$ cat src/rtl/spi_flash_pkg.sv
// spi_flash_pkg: opcodes, state encoding and command decode shared by the SPI flash responder
package spi_flash_pkg;
    localparam int BYTE_BITS = 8;
    localparam logic [BYTE_BITS-1:0] CMD_READ = 8'h03;
    localparam logic [BYTE_BITS-1:0] CMD_RDID = 8'h9F;
    localparam logic [BYTE_BITS-1:0] CMD_RDSR = 8'h05;
    typedef enum logic [2:0] {IDLE, CMD, ADDR, DATA, ID, STAT, IGNORE} state_t;
    function automatic state_t decode_cmd(input logic [BYTE_BITS-1:0] op);
        return (op == CMD_READ) ? ADDR : (op == CMD_RDID) ? ID : (op == CMD_RDSR) ? STAT : IGNORE;
    endfunction
endpackage

$ cat src/rtl/spi_sync_edge.sv
// spi_sync_edge: synchronizes sclk/ss/mosi into io_clock and flags sclk and ss edges
module spi_sync_edge #(
    parameter int SYNC_STAGES = 2
) (
    input  logic io_clock,
    input  logic io_reset,
    input  logic i_sclk,
    input  logic i_ss,
    input  logic i_mosi,
    output logic o_ss,
    output logic o_mosi,
    output logic o_sclk_rise,
    output logic o_sclk_fall,
    output logic o_ss_fall,
    output logic o_ss_rise
);
    logic [SYNC_STAGES-1:0] r_sclk, r_ss, r_mosi;
    logic r_sclk_d, r_ss_d;
    logic w_sclk;
    // ss resets high so a reset never looks like the start of a transfer
    always_ff @(posedge io_clock) begin
        if (io_reset) begin
            r_sclk   <= '0;
            r_ss     <= '1;
            r_mosi   <= '0;
            r_sclk_d <= 1'b0;
            r_ss_d   <= 1'b1;
        end else begin
            r_sclk   <= (r_sclk << 1) | SYNC_STAGES'(i_sclk);
            r_ss     <= (r_ss << 1) | SYNC_STAGES'(i_ss);
            r_mosi   <= (r_mosi << 1) | SYNC_STAGES'(i_mosi);
            r_sclk_d <= w_sclk;
            r_ss_d   <= o_ss;
        end
    end
    assign w_sclk      = r_sclk[SYNC_STAGES-1];
    assign o_ss        = r_ss[SYNC_STAGES-1];
    assign o_mosi      = r_mosi[SYNC_STAGES-1];
    assign o_sclk_rise = w_sclk & ~r_sclk_d;
    assign o_sclk_fall = ~w_sclk & r_sclk_d;
    assign o_ss_fall   = ~o_ss & r_ss_d;
    assign o_ss_rise   = o_ss & ~r_ss_d;
endmodule

$ cat src/rtl/spi_flash_responder.sv
// spi_flash_responder: mode-0 SPI target answering READ/RDID/RDSR, READ data fetched over a req/valid byte port
module spi_flash_responder
    import spi_flash_pkg::*;
#(
    parameter int              SYNC_STAGES  = 2,
    parameter int              ADDR_WIDTH   = 24,
    parameter logic [23:0]     JEDEC_ID     = 24'hEF4016,
    parameter logic [7:0]      STATUS_VALUE = 8'h00
) (
    input  logic                  io_clock,
    input  logic                  io_reset,
    input  logic                  io_spi_sclk,
    input  logic                  io_spi_ss,
    input  logic                  io_spi_mosi,
    output logic                  io_spi_miso,
    output logic                  io_spi_miso_oe,
    output logic                  io_mem_req,
    output logic [ADDR_WIDTH-1:0] io_mem_addr,
    input  logic                  io_mem_valid,
    input  logic [7:0]            io_mem_data,
    output logic                  io_busy,
    output logic                  io_underrun,
    input  logic                  io_clear_underrun
);
    localparam int CW = $clog2((ADDR_WIDTH > BYTE_BITS ? ADDR_WIDTH : BYTE_BITS) + 1);
    logic w_ss, w_mosi, w_rise, w_fall, w_ss_fall, w_ss_rise;
    state_t r_state, w_next;
    logic [ADDR_WIDTH-1:0] r_in, w_in_next, r_mem_addr;
    logic [CW-1:0] r_bit_cnt;
    logic [2:0] r_out_cnt;
    logic [1:0] r_id_idx;
    logic [7:0] r_shift, r_buf, w_id_byte, w_byte;
    logic r_miso, r_oe, r_req, r_out, r_buf_valid, r_underrun, r_busy;
    logic w_cmd_last, w_addr_last, w_out_state, w_byte_start, w_underrun_set;

    spi_sync_edge #(.SYNC_STAGES(SYNC_STAGES)) u_sync (
        .io_clock    (io_clock),
        .io_reset    (io_reset),
        .i_sclk      (io_spi_sclk),
        .i_ss        (io_spi_ss),
        .i_mosi      (io_spi_mosi),
        .o_ss        (w_ss),
        .o_mosi      (w_mosi),
        .o_sclk_rise (w_rise),
        .o_sclk_fall (w_fall),
        .o_ss_fall   (w_ss_fall),
        .o_ss_rise   (w_ss_rise)
    );

    assign w_in_next      = {r_in[ADDR_WIDTH-2:0], w_mosi};
    assign w_cmd_last     = (r_state == CMD) && w_rise && (r_bit_cnt == CW'(BYTE_BITS - 1));
    assign w_addr_last    = (r_state == ADDR) && w_rise && (r_bit_cnt == CW'(ADDR_WIDTH - 1));
    assign w_out_state    = (r_state == DATA) || (r_state == ID) || (r_state == STAT);
    assign w_byte_start   = w_out_state && w_fall && (r_out_cnt == 3'd0) && !w_ss;
    assign w_underrun_set = w_byte_start && (r_state == DATA) && !r_buf_valid;
    assign w_id_byte      = (r_id_idx == 2'd0) ? JEDEC_ID[23:16] : (r_id_idx == 2'd1) ? JEDEC_ID[15:8] : JEDEC_ID[7:0];
    assign w_byte         = (r_state == ID) ? w_id_byte : (r_state == STAT) ? STATUS_VALUE : (r_buf_valid ? r_buf : 8'h00);

    always_ff @(posedge io_clock) begin
        if (io_reset) r_state <= IDLE;
        else r_state <= w_next;
    end

    always_comb begin
        w_next = r_state;
        if (w_ss) w_next = IDLE;
        else if (r_state == IDLE && w_ss_fall) w_next = CMD;
        else if (w_cmd_last) w_next = decode_cmd(w_in_next[BYTE_BITS-1:0]);
        else if (w_addr_last) w_next = DATA;
    end

    always_ff @(posedge io_clock) begin
        if (io_reset) begin
            r_in        <= '0;
            r_mem_addr  <= '0;
            r_bit_cnt   <= '0;
            r_out_cnt   <= '0;
            r_id_idx    <= '0;
            r_shift     <= '0;
            r_buf       <= '0;
            r_miso      <= 1'b0;
            r_oe        <= 1'b0;
            r_req       <= 1'b0;
            r_out       <= 1'b0;
            r_buf_valid <= 1'b0;
        end else if (w_ss) begin
            // deselect aborts everything, including a fetch still in flight
            r_bit_cnt   <= '0;
            r_out_cnt   <= '0;
            r_miso      <= 1'b0;
            r_oe        <= 1'b0;
            r_req       <= 1'b0;
            r_out       <= 1'b0;
            r_buf_valid <= 1'b0;
        end else begin
            r_req <= 1'b0;
            if (r_state == IDLE && w_ss_fall) begin
                r_in      <= '0;
                r_bit_cnt <= '0;
                r_out_cnt <= '0;
                r_id_idx  <= '0;
                r_shift   <= '0;
            end
            if (w_rise && (r_state == CMD || r_state == ADDR)) begin
                r_in      <= w_in_next;
                r_bit_cnt <= (w_cmd_last || w_addr_last) ? '0 : r_bit_cnt + CW'(1);
            end
            if (w_addr_last) begin
                r_req      <= 1'b1;
                r_mem_addr <= w_in_next;
                r_out      <= 1'b1;
            end
            if (io_mem_valid && r_out) begin
                r_buf       <= io_mem_data;
                r_buf_valid <= 1'b1;
                r_out       <= 1'b0;
            end
            if (w_out_state && w_fall) begin
                r_out_cnt <= r_out_cnt + 3'd1;
                if (r_out_cnt == 3'd0) begin
                    r_miso  <= w_byte[7];
                    r_shift <= {w_byte[6:0], 1'b0};
                    r_oe    <= 1'b1;
                    r_id_idx <= (r_id_idx == 2'd2) ? 2'd0 : r_id_idx + 2'd1;
                    // consuming the buffer prefetches the next sequential byte
                    if (r_state == DATA && r_buf_valid) begin
                        r_buf_valid <= 1'b0;
                        r_req       <= 1'b1;
                        r_mem_addr  <= r_mem_addr + ADDR_WIDTH'(1);
                        r_out       <= 1'b1;
                    end
                end else begin
                    r_miso  <= r_shift[7];
                    r_shift <= {r_shift[6:0], 1'b0};
                end
            end
        end
    end

    // a set in the same cycle as a clear wins
    always_ff @(posedge io_clock) begin
        if (io_reset) begin
            r_underrun <= 1'b0;
            r_busy     <= 1'b0;
        end else begin
            r_underrun <= w_underrun_set || (r_underrun && !io_clear_underrun);
            r_busy     <= w_ss_fall ? 1'b1 : w_ss_rise ? 1'b0 : r_busy;
        end
    end

    assign io_spi_miso    = r_miso;
    assign io_spi_miso_oe = r_oe;
    assign io_mem_req     = r_req;
    assign io_mem_addr    = r_mem_addr;
    assign io_busy        = r_busy;
    assign io_underrun    = r_underrun;
endmodule

$ cat config.mk
export PLATFORM = asap7
export DESIGN_NAME = spi_flash_responder
export DESIGN_NICKNAME = d
export VERILOG_FILES = /design/src/rtl/spi_flash_pkg.sv /design/src/rtl/spi_sync_edge.sv /design/src/rtl/spi_flash_responder.sv
export SDC_FILE = /design/constraint.sdc
export NUM_CORES = 1
export LEC_CHECK = 0
export ABC_AREA = 1
export BUFFER_PORTS_ARGS = -buffer_cell BUFx3_ASAP7_75t_R
export CAP_MARGIN = 20
export CORE_ASPECT_RATIO = 0.6
export CORE_UTILIZATION = 35
export CORNER = TC
export CTS_CLUSTER_SIZE = 16
export DETAILED_ROUTE_END_ITERATION = 10
export PLACE_DENSITY = 0.54
export SETUP_SLACK_MARGIN = 10.0
export SLEW_MARGIN = 30
export SYNTH_ARGS = -nofsm -noshare
export SYNTH_HDL_FRONTEND = slang
export SYNTH_HIERARCHICAL = 1
export SYNTH_MINIMUM_KEEP_SIZE = 0
export SYNTH_SLANG_ARGS = --single-unit
$ cat constraint.sdc
# times in ps, capacitances in fF
create_clock -name io_clock -period 480 [get_ports io_clock]
set_input_delay 96 -clock io_clock [delete_from_list [all_inputs] [get_ports io_clock]]
set_output_delay 96 -clock io_clock [all_outputs]
set_load 5 [all_outputs]
==> results.cfg, run 1 <==
[status]
outcome = completed

[finish]
area_growth_pct = 7.01
fin_cells = 729
fillers = 1083
layout_commonest_cell = NOR2x1
mostFrequentLayoutCells = NOR2x1, DFFHQNx1, INVx1
diodes = 0
nets = 656
drive_above_1_share_pct = 22.9

[cts]
clockBufferDepth = 2
cts_root_buffer = BUFx4
hold_buffers = 0
clock-sinks = 90
clkTransAtPathRegs_ps = 26
cts_resized = 0
clk_latency_ps = 68
cts_tree = done
htreeDepth = 3
cts_setup_buffers = 0
cts_inserted_buffers = 9

[worst_setup_path]
cp-start-kind = flip-flop
arrival_ps = 450
path_max_fanout = 20
crit_chain = AND3x1 -> INVx1 -> NOR3x1 -> BUFx3 -> NOR2x1 -> NOR2x1 -> NAND2x1 -> AOI21x1
endpoint_kind = flip-flop
crit_path_max_incr_delay_ps = 72
r2r_setup_slack_ps = 82
crit_path_frequent_cell = NOR2x1
crit_slowest_cell = DFFHQNx1
crit_type = reg -> reg
worstPathRequired_ps = 531

[timing]
grt_setup_unrepaired = no
timing.final.crit_share_pct = 83.0
fmax_mhz = 2510
whs_ps = 41.9
period_minus_slack_ps = 398
worst_pin_slew_ps = 209
fin_ws_ps = 81.6
finalHoldViolations = 0
fin_setup_tns_ps = 0
maxSlewHeadroom_pct = 34.6
drv_slew = 0
finClkSkew_ps = 5.43
setup_viol_count_final = 0

[global_routing]
grt_max_degree = 51
track_usage_pct = 7.39
gr-total-overflow = 0
grt_pass1_wl_mm = 2.57
grt_pass1_vias = 4691

[logic_synthesis]
synth_ff_type = DFFHQNx1
syn-mean-instance-area_um2 = 0.125
syn-num-nets = 628
synth-seq-area-share_pct = 34.4
synth_area_leaders = DFFHQNx1, NOR2x1, AOI21x1
yosysUniqueCellTypes = 41
syn_area_um2 = 76.4
ys_ff_latch = 90
synth_top_area_share_pct = 34.4
async_reset_ff_share_pct = 0
yosys_warnings = 33
yosys.area.top_type = DFFHQNx1
synth_cells = 613

[pwr]
p_leak_uw = 0.0751
power.density_mw_per_mm2 = 4570
ir_drop_uv = 1620

[placement]
routabilityCongestion = 0.586
placed_cells = 714
port_buffers = 43
pre_cts_slack_ps = 88.3
hpwl_mm = 1.25

[detailed_routing]
drc = 0
drt_first_iter_violations = 116
avgRoutedWirePerCell_um = 2.28
drtAntennaViolNets = 0
drt_wl_total_mm = 1.66
drt-vias-per-instance = 7.29
via_count = 5318
drt_pass1_iterations = 4

[floorplanning]
placementRows = 42
core_um2 = 216
ioPinCount = 44
die_h_um = 13.4
dieWidth_um = 21.1
dieArea_um2 = 283
initial_utilization_pct = 35.4

[job]
drv_cap = 0

[hold_path]
min_path_type = in -> reg
[metrics by stage]
step | util [%] | total power [uW] | area, um^2
after global placement | 37.1 | 247 | 80.1
final | 37.9 | 373 | 81.7
after CTS | 37.9 | 376 | 81.7
after global routing | 37.9 | 384 | 81.7
after floorplan | - | 244 | 76.4
after detailed placement | 37.1 | 248 | 80.1
[power by group]
part / switching (uW) / total (uW) / internal, uW
registers: 0.952 / 222 / 221
logic: 10.5 / 15.4 / 4.91
clock network: 75.8 / 136 / 59.9
total: 87.2 / 373 / 286
[logic make-up (layout without fill, tap and decap cells)]
family / count (synthesis) / count (layout) / synth area share (%)
AOI/OAI and AO/OA: 178 / 178 / 26.5
xor gates and xnor gates: 6 / 6 / 1.26
buffers and inverters: 118 / 150 / 9.13
DFF: 90 / 90 / 34.4
and+or+nand+nor: 221 / 221 / 28.8
[final cells by class]
type	count	area (um^2)	share of cell area, %
Multi-Input combinational cell	405	43.2	52.8
Sequential cell	90	26.2	32.1
Inverter	89	4.18	5.12
Timing Repair Buffer	46	4.02	4.92
Tap cell	84	2.45	3.00
Clock buffer	14	1.59	1.94
Clock inverter	1	0.0729	0.0892
[critical path: cells and delay by family (launching register included)]
family / cells / cell delay [ps]
DFF: 1 / 72
AOI/OAI and AO/OA: 1 / 13
and+or+nand+nor: 5 / 184
buffers and inverters: 2 / 108
[state kept, by name, indices dropped and copies added (netlist names), 3 cells and up]
signal       cells
io_mem_addr     24
r_bit_cnt        5
r_buf            8
r_in            23
r_out_cnt        3
r_shift          7
r_state          3
[synthesized netlist by cell type, types with 8 or more instances]
master	count
OA21x2	30
OA211x2	8
NAND2x1	42
AND3x1	21
AND2x2	11
OAI21x1	26
NOR2x1	92
INVx1	83
AOI21x1	44
BUFx2	17
NAND3x1	13
AO22x2	10
AO21x1	37
DFFHQNx1	90
AOI22x1	14
[routing by layer]
layer	GRT usage [%]	vias to the layer above	routed length (um)
M1	-	2076	-
M2	21.2	2912	837
M3	11.0	281	641
M4	2.74	47	139
M5	1.66	2	40
M6	0	0	1
M7	0	-	0
[path summary, 6_finish.rpt]
kind	startpoint	to	cells after the start
max reg2reg	r_out_cnt[0]$_SDFFE_PP0P_	io_mem_addr[6]$_SDFFE_PP0N_	8
max	r_out_cnt[0]$_SDFFE_PP0P_	io_mem_addr[6]$_SDFFE_PP0N_	8
min	io_spi_mosi	u_sync/r_mosi[0]$_SDFF_PP0_	3
min reg2reg	u_sync/r_ss[0]$_SDFF_PP1_	u_sync/r_ss[1]$_SDFF_PP1_	1
Power figures use the tool's default switching activity.
==> inputs of run 2 (changes only) <==
clock period = 375 ps   (was 480 ps; I/O delays follow)
==> run 2 against run 1 <==
First-iteration DRC count is 11% lower; sequential cell count did not move; sequential power grew 28%; hold slack worse by 24 ps; largest cell class unchanged; non-clock buffer count rose by 7; count of clock-buffer cells in the layout decreased by 5; maximum frequency increased by 18%; utilization rose by 0.66 points.
==> results.cfg, run 2 (synthesis results as in run 1) <==
[status]
outcome = completed

[placement]
port_buffers = 43
place_area_um2 = 80.8
placed_cells = 721
hpwl_mm = 1.30
pre_cts_slack_ps = 38.9
routabilityCongestion = 0.567

[cts]
cts_root_buffer = BUFx4
clock-sinks = 90
clockBufferDepth = 2
htreeDepth = 3
cts_inserted_buffers = 9
clkTransAtPathRegs_ps = 31
hold_buffers = 0
cts_setup_buffers = 0
clk_latency_ps = 69
cts_tree = done
cts_resized = 0

[timing]
drv_slew = 0
fmax_mhz = 2960
grt_setup_unrepaired = no
worst_pin_slew_ps = 137
setup_viol_count_final = 0
finalHoldViolations = 0
fin_ws_ps = 37.4
fin_setup_tns_ps = 0
timing.final.crit_share_pct = 90.0
finClkSkew_ps = 5.11
period_minus_slack_ps = 338
maxSlewHeadroom_pct = 57.1

[finish]
multi_input_comb_area_um2 = 43.2
layout_commonest_cell = NOR2x1
largest_register_ffs = 24
drive_above_1_share_pct = 23.9
area_growth_pct = 8.88
mostFrequentLayoutCells = NOR2x1, DFFHQNx1, INVx1
postLayoutCellArea_um2 = 83.1
fin_cells = 737
fillers = 1027
diodes = 0
nets = 663
ff_latch_area_um2 = 26.2

[floorplanning]
ioPinCount = 44
core_um2 = 216
placementRows = 42
dieWidth_um = 21.1
die_h_um = 13.4
initial_utilization_pct = 35.4
dieArea_um2 = 283

[pwr]
ir_drop_uv = 2080
p_leak_uw = 0.0768
power.internal_uw = 348
p_sw_share_pct = 27.9
p_switching_uw = 135
combPwrFrac_pct = 4.2
power_frac_seq_pct = 58.8
p_clk_share_pct = 37.0
power.density_mw_per_mm2 = 5810

[detailed_routing]
drt_pass1_iterations = 3
avgRoutedWirePerCell_um = 2.25
via_count = 5314
drt_first_iter_violations = 103
drtAntennaViolNets = 0
drt_wl_total_mm = 1.66
drt-vias-per-instance = 7.21
drc = 0

[global_routing]
gr-total-overflow = 0
track_usage_pct = 7.24
grt_max_degree = 41
grt_pass1_vias = 4777
grt_pass1_wl_mm = 2.56

[worst_setup_path]
crit_type = reg -> reg
path_max_fanout = 21
arrival_ps = 393
endpoint_kind = flip-flop
worstPathRequired_ps = 430
cp-start-kind = flip-flop

[hold_path]
min_path_type = in -> reg

[job]
drv_cap = 0
## run 2: power groups by stage
stage | combinational [uW] | sequential (uW) | clock [uW]
global route | 21.6 | 284 | 188
finish | 20.4 | 284 | 178
CTS | 20.7 | 284 | 181
detailed placement | 20.7 | 297 | 0
global placement | 20.6 | 297 | 0
floorplan | 15.2 | 297 | 0
## run 2: stage by stage
stage | utilization (%) | hold WS [ps] | power [uW]
floorplan | - | 48.3 | 312
global placement | 37.5 | 50.2 | 317
detailed placement | 37.5 | 49.1 | 317
global route | 38.6 | 14.9 | 494
CTS | 38.6 | 16.0 | 486
finish | 38.6 | 18.0 | 483
## run 2: path summary, 6_finish.rpt
check	end	cells after the start	from	slack [ps]
max	io_mem_addr[7]$_SDFFE_PP0N_	10	r_state[1]$_SDFFE_PP0P_	37
min	u_sync/r_mosi[0]$_SDFF_PP0_	3	io_spi_mosi	18
max reg2reg	io_mem_addr[7]$_SDFFE_PP0N_	10	r_state[1]$_SDFFE_PP0P_	37
min reg2reg	u_sync/r_sclk[1]$_SDFF_PP0_	1	u_sync/r_sclk[0]$_SDFF_PP0_	49
## run 2: final cells by class
cell class	count	area share, %
multi-input cells	405	51.9
clock inverters	7	1.74
well taps	84	2.95
inverters	89	5.03
flip-flops and latches	90	31.6
repair buffers	53	5.72
clock buffers	9	1.10
## run 2: worst max-delay path, cell delays in order (launching register included)
cell      delay (ps)
DFFHQNx1          91
INVx5             18
NAND2x2           19
NOR2x2            23
NAND2x2           20
NOR2x2            20
BUFx3             32
OAI21x1           17
BUFx3             41
NOR3x1            25
NOR3x1            14
## run 2: layer usage
metal	vias to the layer above	track usage, %	wire length, um
M2	2930	20.8	841
M1	2091	-	-
M6	0	0	0
M4	50	2.26	130
M3	243	11.3	651
M5	0	1.35	36
M7	-	0	0
==> inputs of run 3 (changes only) <==
--- a/config.mk
+++ b/config.mk
@@ -17,2 +17,3 @@
 export SETUP_SLACK_MARGIN = 10.0
+export SKIP_LAST_GASP = 1
 export SLEW_MARGIN = 30
==> constraint.sdc (replaced) <==
# times in ps, capacitances in fF
create_clock -name io_clock -period 375 [get_ports io_clock]
set_input_delay 18.75 -clock io_clock [delete_from_list [all_inputs] [get_ports io_clock]]
set_output_delay 18.75 -clock io_clock [all_outputs]
set_load 5 [all_outputs]
==> run 3 against run 2 <==
Power grew 3.8%; utilization is 0.76 points higher; combinational power increased by 23%; largest cell class unchanged; largest power group unchanged.
==> results.cfg, run 3 (synthesis results as in run 1) <==
[timing]
whs_ps = 4.19
finalHoldViolations = 0
period_minus_slack_ps = 340
grt_setup_unrepaired = no
timing.final.crit_share_pct = 90.8
worst_pin_slew_ps = 188
finClkSkew_ps = 5.28
fin_setup_tns_ps = 0
drv_slew = 0
maxSlewHeadroom_pct = 41.2
setup_viol_count_final = 0
fmax_mhz = 2940

[finish]
postLayoutCellArea_um2 = 84.8
layout_commonest_cell = NOR2x1
area_growth_pct = 11.0
largest_register_ffs = 24
fillers = 1039
mostFrequentLayoutCells = NOR2x1, DFFHQNx1, INVx1
drive_above_1_share_pct = 26.8
nets = 689
diodes = 0
fin_cells = 763

[worst_setup_path]
crit_slowest_cell = DFFHQNx1
worstPathRequired_ps = 430
r2r-end = r_in[11]$_SDFFE_PP0P_
r2r_setup_slack_ps = 35
endpoint_kind = flip-flop
cp-start-kind = flip-flop
path_max_fanout = 23
crit_path_frequent_cell = NAND2x2
crit_chain = INVx5 -> NAND2x2 -> NOR2x2 -> NOR2x1 -> NAND2x2 -> NAND2x2 -> AOI22x1 -> NOR2x1
worst-r2r-cell-count = 8
crit_type = reg -> reg
arrival_ps = 395
crit_path_max_incr_delay_ps = 90
reg2reg_from = r_state[1]$_SDFFE_PP0P_

[cts]
clkTransAtPathRegs_ps = 29
cts_inserted_buffers = 9
clockBufferDepth = 2
clock-sinks = 90
htreeDepth = 3
cts_root_buffer = BUFx4
clk_latency_ps = 69
cts_tree = done

[global_routing]
gr-usage-m4_pct = 2.62
grtUsagem3_pct = 11.6
track_usage_pct = 7.51
busiest_layer = M2
use_m2_pct = 21.1
grt_pass1_vias = 4884
gr-total-overflow = 0
grt_max_degree = 41
grt_pass1_wl_mm = 2.60

[status]
outcome = completed

[detailed_routing]
via_count = 5480
drtAntennaViolNets = 0
drt-vias-per-instance = 7.18
drt_pass1_iterations = 3
drt_wl_total_mm = 1.70
drc = 0
drt_first_iter_violations = 73
avgRoutedWirePerCell_um = 2.22

[floorplanning]
dieWidth_um = 21.1
die_h_um = 13.4
placementRows = 42
core_um2 = 216
ioPinCount = 44
initial_utilization_pct = 35.4
dieArea_um2 = 283

[hold_path]
min_path_type = in -> reg
hold_path.startpoint = io_clear_underrun
hold-path-endpoint = io_underrun$_SDFF_PP0_
min_path_cells = 5

[job]
drv_cap = 0

[placement]
place_area_um2 = 80.6
port_buffers = 43
placed_cells = 720
hpwl_mm = 1.30
routabilityCongestion = 0.561

[pwr]
ir_drop_uv = 2330
power.density_mw_per_mm2 = 5910
p_leak_uw = 0.0787
-- run 3: cell types whose count changed in the layout (fill, tap and decap cells not counted), sizes merged --
cell,change
CKINVDC,-2
BUF,+28
-- run 3: area by class of cell --
type | count | area (um^2) | area share (%)
inverter | 89 | 4.18 | 4.94
tap | 84 | 2.45 | 2.89
clock buffer | 11 | 1.43 | 1.69
multi-input combinational | 405 | 43.2 | 50.9
clock inverter | 5 | 0.744 | 0.877
timing repair buffer | 79 | 6.58 | 7.76
sequential | 90 | 26.2 | 31.0
-- run 3: how the worst max path moves through the flow --
stage,slack [ps],endpoint,start,cells after the start
floorplan,82,io_mem_addr[21]$_SDFFE_PP0N_,r_bit_cnt[0]$_SDFFE_PP0P_,9
global placement,44,io_mem_addr[7]$_SDFFE_PP0N_,r_state[1]$_SDFFE_PP0P_,10
detailed placement,39,io_mem_addr[7]$_SDFFE_PP0N_,r_state[1]$_SDFFE_PP0P_,10
CTS,39,io_mem_addr[7]$_SDFFE_PP0N_,r_state[1]$_SDFFE_PP0P_,10
global route,23,io_mem_addr[7]$_SDFFE_PP0N_,r_state[1]$_SDFFE_PP0P_,10
finish,35,r_in[11]$_SDFFE_PP0P_,r_state[1]$_SDFFE_PP0P_,8
-- run 3: what timing repair did --
action                    CTS  global route
resized for setup           0             0
hold endpoints to repair   24             0
setup buffers               0             0
hold buffers               27             0
-- run 3: report_power, final --
| group | total [uW] | leakage (uW) | internal, uW | switching [uW] |
|---|---|---|---|---|
| Sequential | 284 | 0.0197 | 283 | 1.26 |
| Combinational | 25.0 | 0.0565 | 10.0 | 14.9 |
| Clock | 192 | 0.00252 | 81.4 | 111 |
| Total | 501 | 0.0787 | 374 | 127 |
-- run 3: stage by stage --
stage | power (uW) | setup WS, ps | util, %
global placement | 317 | 44.1 | 37.4
global route | 516 | 22.5 | 39.3
floorplan | 312 | 82.4 | -
finish | 501 | 34.5 | 39.3
CTS | 506 | 38.6 | 39.3
detailed placement | 317 | 38.6 | 37.4
-- run 3: layer usage --
layer  vias to the layer above  routed length [um]
M7                           -                   0
M6                           0                   0
M5                           0                  38
M4                          50                 138
M3                         291                 664
M2                        2996                 854
M1                        2143                   -
-- run 3: critical path: cells and delay by family (launching register included) --
kind | cells | cell delay, ps
buffers and inverters | 1 | 18
DFF | 1 | 90
and+or+nand+nor | 6 | 185
AOI/OAI and AO/OA | 1 | 22
